$ cat src/rtl/pe_mac_param.sv
// Signed multiply-accumulate PE with shift-in filter/ifmap scratchpads and a valid/ready result port.
// Define PE_MAC_SATURATE_EN to clamp products and sums instead of wrapping.
module pe_mac_param #(
    parameter int DATA_W     = 8,
    parameter int PSUM_W     = 10,
    parameter int TAPS       = 3,
    parameter int FRAC_SHIFT = 6
) (
    input  logic                     clk_i,
    input  logic                     rstn_i,
    input  logic signed [DATA_W-1:0] filter_i,
    input  logic                     filter_load_i,
    input  logic signed [DATA_W-1:0] ifmap_i,
    input  logic                     ifmap_load_i,
    input  logic                     start_i,
    input  logic signed [PSUM_W-1:0] psum_i,
    output logic signed [PSUM_W-1:0] psum_o,
    output logic                     psum_valid_o,
    input  logic                     psum_ready_i,
    output logic                     busy_o
);

    // state | meaning
    // IDLE  | waiting for start_i, scratchpads loadable
    // MAC   | one tap per cycle into the accumulator
    // ACC   | add upstream psum_i, register result
    // HOLD  | result presented until psum_ready_i
    localparam logic [1:0] S_IDLE = 2'd0;
    localparam logic [1:0] S_MAC  = 2'd1;
    localparam logic [1:0] S_ACC  = 2'd2;
    localparam logic [1:0] S_HOLD = 2'd3;

    localparam int CNT_W = (TAPS > 1) ? $clog2(TAPS) : 1;

`ifdef PE_MAC_SATURATE_EN
    localparam logic signed [PSUM_W-1:0] SAT_MAX = {1'b0, {(PSUM_W-1){1'b1}}};
    localparam logic signed [PSUM_W-1:0] SAT_MIN = {1'b1, {(PSUM_W-1){1'b0}}};
`endif

    logic [1:0]               state;
    logic [CNT_W-1:0]         cnt;
    logic signed [DATA_W-1:0] filt_q [TAPS];
    logic signed [DATA_W-1:0] ifm_q  [TAPS];
    logic signed [PSUM_W-1:0] acc_q;
    logic signed [2*DATA_W-1:0] prod;
    logic signed [PSUM_W-1:0] acc_next;
    logic signed [PSUM_W-1:0] out_sum;
    logic                     load_ok;

    function automatic logic signed [PSUM_W-1:0] reduce_prod(input logic signed [2*DATA_W-1:0] p);
`ifdef PE_MAC_SATURATE_EN
        logic signed [2*DATA_W-1:0] sh;
        sh = p >>> FRAC_SHIFT;
        if (sh > SAT_MAX)
            return SAT_MAX;
        else if (sh < SAT_MIN)
            return SAT_MIN;
        else
            return PSUM_W'(sh);
`else
        return PSUM_W'(p >>> FRAC_SHIFT);
`endif
    endfunction

    function automatic logic signed [PSUM_W-1:0] add_psum(input logic signed [PSUM_W-1:0] a,
                                                          input logic signed [PSUM_W-1:0] b);
`ifdef PE_MAC_SATURATE_EN
        logic signed [PSUM_W:0] s;
        s = a + b;
        if (s > SAT_MAX)
            return SAT_MAX;
        else if (s < SAT_MIN)
            return SAT_MIN;
        else
            return s[PSUM_W-1:0];
`else
        return a + b;
`endif
    endfunction

    assign load_ok  = (state == S_IDLE) || (state == S_HOLD);
    assign busy_o   = (state != S_IDLE);
    assign prod     = filt_q[cnt] * ifm_q[cnt];
    assign acc_next = add_psum(acc_q, reduce_prod(prod));
    assign out_sum  = add_psum(acc_q, psum_i);

    always_ff @(posedge clk_i or negedge rstn_i) begin
        if (!rstn_i) begin
            state        <= S_IDLE;
            cnt          <= '0;
            acc_q        <= '0;
            psum_o       <= '0;
            psum_valid_o <= 1'b0;
            for (int i = 0; i < TAPS; i++) begin
                filt_q[i] <= '0;
                ifm_q[i]  <= '0;
            end
        end else begin
            // Oldest sample drifts toward entry 0.
            if (load_ok && filter_load_i) begin
                for (int i = 0; i < TAPS-1; i++)
                    filt_q[i] <= filt_q[i+1];
                filt_q[TAPS-1] <= filter_i;
            end
            if (load_ok && ifmap_load_i) begin
                for (int i = 0; i < TAPS-1; i++)
                    ifm_q[i] <= ifm_q[i+1];
                ifm_q[TAPS-1] <= ifmap_i;
            end

            case (state)
                S_IDLE: begin
                    if (start_i) begin
                        state <= S_MAC;
                        cnt   <= '0;
                        acc_q <= '0;
                    end
                end
                S_MAC: begin
                    acc_q <= acc_next;
                    if (cnt == CNT_W'(TAPS-1))
                        state <= S_ACC;
                    else
                        cnt <= cnt + CNT_W'(1);
                end
                S_ACC: begin
                    psum_o       <= out_sum;
                    psum_valid_o <= 1'b1;
                    state        <= S_HOLD;
                end
                S_HOLD: begin
                    if (psum_ready_i) begin
                        psum_valid_o <= 1'b0;
                        if (start_i) begin
                            state <= S_MAC;
                            cnt   <= '0;
                            acc_q <= '0;
                        end else begin
                            state <= S_IDLE;
                        end
                    end
                end
                default: state <= S_IDLE;
            endcase
        end
    end

endmodule

$ cat config.mk
export PLATFORM = ihp-sg13g2
export DESIGN_NAME = pe_mac_param
export DESIGN_NICKNAME = d
export VERILOG_FILES = /design/src/rtl/pe_mac_param.sv
export SDC_FILE = /design/constraint.sdc
export NUM_CORES = 1
export LEC_CHECK = 0
export BUFFER_PORTS_ARGS = -buffer_cell sg13g2_buf_2
export CAP_MARGIN = 10
export CORE_ASPECT_RATIO = 2
export CORE_MARGIN = 25
export CORE_UTILIZATION = 40
export CTS_CLUSTER_SIZE = 5
export DETAILED_ROUTE_END_ITERATION = 8
export PLACE_DENSITY = 0.6
export SLEW_MARGIN = 10
export SYNTH_ARGS = -nofsm -noshare
export SYNTH_HDL_FRONTEND = slang
export SYNTH_SLANG_ARGS = --single-unit
$ cat constraint.sdc
create_clock -name clk_i -period 6 [get_ports clk_i]
set_input_delay 0.6 -clock clk_i [delete_from_list [all_inputs] [get_ports clk_i]]
set_output_delay 0.6 -clock clk_i [all_outputs]
set_load 0.1 [all_outputs]
# Word level (Yosys, flattened, before mapping)

Index checks and enable logic that the tools add are counted.

Bitwise logic cells: 1
Equal/unequal tests: 8
Muxes and demuxes: 20
Add/sub/neg operators: 3
Multipliers: 1
Reductions and logical operators: 11
Magnitude comparators: 1

Operator list:

| cell                | count |
|---|---|
| $bmux 8 s2          | 2 |
| $mux 8              | 4 |
| $pmux 10 s3         | 1 |
| $add 10x10->10      | 2 |
| $mux 10             | 2 |
| $mul 8x8->16        | 1 |
| $mux 2              | 6 |
| $ne 2x2->1 const B  | 4 |
| $pmux 2 s4          | 1 |
| $eq 2x2->1 const B  | 3 |
| $pmux 2 s3          | 1 |
| $reduce_and 3->1    | 2 |
| $reduce_and 2->1    | 2 |
| $reduce_bool 2->1   | 2 |
| $ge 3x3->1 const B  | 1 |
| $not 2->3           | 1 |
| $reduce_bool 3->1   | 1 |
| $add 2x1->2 const B | 1 |
| $eq 2x1->1 const B  | 1 |
| $logic_and 1x1->1   | 2 |
| $logic_not 2->1     | 1 |
| $mux 1              | 2 |
| $pmux 1 s2          | 1 |
| $logic_or 1x1->1    | 1 |

Word-level logic and storage cells: 56
Bits of input ports: 32
Register bits after elaboration: 73
Output and inout bits: 12

# Longest topological paths before layout

Word-level depth: 7
Depth in mapped cells: 31
Mapped depth without buffers: 23

# Least setup slack after synthesis

OpenSTA, ideal clock, no wires.

Path type: flip-flop to flip-flop
Start point: register cnt[1]
End point: register acc_q[8]
Buffers on the path: 5
Arrival time: 3452 ps
Period minus slack after synthesis: 3575 ps
Path slack: 2425 ps
Stages on the path, launching flop included: 29
Library setup time: 123 ps
Required time: 5877 ps
Cells stage by stage: dfrbpq_1 -> buf_16 -> mux2_2 -> mux2_1 -> buf_4 -> a221oi_1 -> buf_2 -> or4_1 -> nand4_1 -> xor2_1 -> o21ai_1 -> nand2_2 -> o21ai_1 -> a21o_1 -> nand4_1 -> nand4_1 -> buf_2 -> nand3_1 -> a21o_1 -> a221oi_1 -> a21oi_1 -> nor2_1 -> o21ai_1 -> xor2_1 -> buf_2 -> mux2_1 -> a21oi_1 -> nor4_2 -> o21ai_1

Word-level cells in the longest chain between the ends: 7
Elaborated cells on any way between the ends: 10
Those cells by class: add/sub: 1; mul: 1; mux: 7; bitwise: 1

Ends and longest elaborated chain:

| what                                      | line | RTL |
|---|---|---|
| from (decl)                               | 41   | `logic [CNT_W-1:0] cnt;` |
| from (signal assigned)                    | 124  | `cnt <= cnt + CNT_W'(1);` |
| $not 2->3 (implied by the code) (*)       | 83   | `assign prod = filt_q[cnt] * ifm_q[cnt];` |
| $bmux 8 s2                                | 83   |  |
| $mux 8 (implied by the code) (2 in a row) | 83   |  |
| $mul 8x8->16 (*)                          | 83   |  |
| $add 10x10->10 (*)                        | 77   | `return a + b;` |
| $pmux 10 s3 (*)                           | 111  | `case (state)` |
| to (signal assigned)                      | 120  | `acc_q <= acc_next;` |
| to (decl)                                 | 44   | `logic signed [PSUM_W-1:0] acc_q;` |

Every way passes the cells marked *; elsewhere a longest branch is shown, timed or not. The select of a mux whose other input is x is not followed.
A chain may end at the register's enable or synchronous reset.

# Final worst setup path

Same ends and word-level chain as after synthesis.

==> flow_summary.toml <==
[status]
run_status = "finished with violations"
failed_checks = "fanout limit"

[yosys]
seq_area_frac_synth = 0.274
yosys_most_used_dff = "sg13g2_dfrbpq_1"
summed_instance_area_of_the_synthesized_netlist_um2 = 13000
syn-num-nets = 993
synth_largest_type_area_fraction = 0.274
synthDistinctLibCells = 38
netlist.top_cell.by_area = "sg13g2_dfrbpq_1"
yosys_warnings = 1
post_synth_most_frequent_cells = "sg13g2_nand2_1, sg13g2_o21ai_1, sg13g2_nor2_1"
synth_area_leaders = "sg13g2_dfrbpq_1, sg13g2_mux2_1, sg13g2_xnor2_1"
postSynthCellCount = 961
synth_area_per_cell_um2 = 13.6
ys_seq_elements = 73

[floorplanning]
die_height_um = 305
design.core.area_um2 = 32200
die_w_um = 178
tapcell.inserted = 0
ios = 44
die_area_um2 = 54200
initial_utilization = 0.405
fp-row-count = 67

[placement]
numPortBuffers = 43
placedInstanceArea_um2 = 13100
globalplace.congestion = 0.512
dpl_worst_slack_ns = 1.12
place_hpwl_mm = 21.8

[clock_tree]
postCtsSetupRepairBufs = 0
worst_skew_pair.late_latency_ns = 0.30
clock_sinks = 73
cts.htree.levels = 4
clk_root_buffer_cell = "sg13g2_buf_8"
numCtsBuffers = 17
post_cts_hold_buffer_count = 0
clk_transition_reported_paths_ns = 0.03
tritoncts = "built"
cts_resized = 0
clock_tree.buffer_depth = 2

[grt]
maximum_number_of_pins_on_one_net_before_global_route_repair = 17
grt_antenna_before_repair = 0
first_global_vias = 6327
overflow_after_grt = 0
grt_usage = 0.0666
grt_first_pass_wirelength_mm = 41.4

[setup_path]
critPathMaxStageDelay_ns = 0.29
regToRegStartpoint = "cnt[1]"
critPathKind = "flip-flop to flip-flop"
worst_setup_path_startpoint = "cnt[1]"
worstSetupStartpointType = "flip-flop"
critPathMostFrequentCell = "sg13g2_buf_1"
reg2reg_setup_slack_ns = 1.09
worstPathMaxFanout = 8
critical_path.endpoint_type = "flip-flop"
worstRegToRegCells = 28
timing.critical_path.slowest_stage_cell = "sg13g2_a221oi_1"
cp.required_ns = 6.16
data_arrival_time_of_the_critical_path_ns = 5.07
worstReg2RegEnd = "acc_q[8]"
worst_setup_path_endpoint = "acc_q[8]"

[layout]
area.growth.synth_to_final_pct = 6.44
antenna_cells = 0
final.fill_count = 2029
final_cell_area_um2 = 13900
num-nets-final = 1038
layout-drive-gt1-share = 0.0722

[drt]
drt_pass1_iterations = 5
wirelength_mm = 26.5
wire_per_inst_um = 26.2
initialDrtViolationCount = 492
ant_nets = 0
post_route_drc_violation_count = 0
vias = 6775
number_of_vias_per_cell = 6.70

[sta]
layout_worst_path_cycle_share = 0.818
finalSetupViolations = 0
achievable-frequency_ghz = 0.204
period_minus_slack_ns = 4.91
setup_tns_ns = 0
fin_worst_skew_ns = 0.0116
slew_headroom = 0.800
timing.final.max_slew_violations = 0
pins_over_their_fanout_limit = 1
setup_repair_after_global_routing_missed_its_margin = "no"
timing.final.ws_setup_ns = 1.09
hold_viol = 0
timing_worst_slew_pin_value_ns = 0.501

[run]
max_cap_violations = 0

[worst_hold_path]
timing.hold.worst.class = "flip-flop to flip-flop"
[layout make-up]
class | count | area (um2) | area share
multi-input combinational | 780 | 8510 | 0.613
sequential | 73 | 3580 | 0.258
clock buffer | 17 | 749 | 0.0540
clock inverter | 7 | 38.1 | 0.00275
inverter | 25 | 136 | 0.00980
timing repair buffer | 109 | 869 | 0.0626
[cell usage in the layout, fill, tap and decap left out, types with 2 or more instances in the layout]
cell               n
sg13g2_or3_1       9
sg13g2_nor2_2      3
sg13g2_dfrbpq_1   73
sg13g2_buf_16     16
sg13g2_nor2_1     97
sg13g2_or4_1       3
sg13g2_inv_1      32
sg13g2_xor2_1     31
sg13g2_nand2_1   102
sg13g2_buf_2      43
sg13g2_a221oi_1   18
sg13g2_nand4_1    11
sg13g2_and2_1     12
sg13g2_and3_1      4
sg13g2_a21o_1     17
sg13g2_nand2b_1   10
sg13g2_mux2_1     83
sg13g2_nor4_1      8
sg13g2_a22oi_1    39
sg13g2_nor4_2      2
sg13g2_nor2b_1    21
sg13g2_nor3_1     17
sg13g2_mux2_2      2
sg13g2_o21ai_1   102
sg13g2_xnor2_1    77
sg13g2_buf_1      66
sg13g2_a21oi_1    62
sg13g2_or2_1      12
sg13g2_and4_1      7
sg13g2_nand3b_1    3
sg13g2_nand3_1    22
sg13g2_a21oi_2     2
[metal layers]
metal,GRT usage,share of wire,wire (um)
Metal2,0.201,0.59,15700
Metal3,0.0725,0.31,8340
Metal4,0.00742,0.092,2440
Metal5,0,0,0
[worst min path at each step]
stage                    from  slack (ns)        end  cells past startpoint
floorplan            acc_q[5]        0.28   acc_q[5]                      2
global placement    psum_o[6]        0.27  psum_o[6]                      2
detailed placement  psum_o[7]        0.27  psum_o[7]                      2
CTS                 psum_o[7]        0.28  psum_o[7]                      2
global route        psum_o[9]        0.30  psum_o[9]                      2
finish              psum_o[7]        0.28  psum_o[7]                      2
[logic make-up after synthesis]
kind of cell	synth area share
compound gates	0.186
flops	0.274
simple gates	0.227
mux	0.119
buf+inv	0.0731
xor+xnor	0.120
[registers in the layout, indices dropped and copies added (netlist names)]
signal	cells
state	2
acc_q	10
cnt	2
ifm_q	24
psum_o	10
filt_q	24
psum_valid_o	1
[stage by stage]
step | util | hold slack, ns | instances
2_1_floorplan | - | 0.280 | 961
4_1_cts | 0.431 | 0.284 | 1011
3_5_place_dp | 0.406 | 0.275 | 987
5_1_grt | 0.431 | 0.301 | 1011
3_3_place_gp | 0.406 | 0.271 | 987
6_report | 0.431 | 0.278 | 1011
[worst max-delay path: cells and delay by family, from the launching register on]
kind / cells / cell delay, ns
compound gates: 11 / 1.71
buf+inv: 5 / 1.06
simple gates: 7 / 0.83
xor+xnor: 3 / 0.54
mux: 2 / 0.43
flops: 1 / 0.22
Power is left out: the tool's default activity adds up to more than one toggle a clock period on the data nets, which glitch-free logic cannot reach.
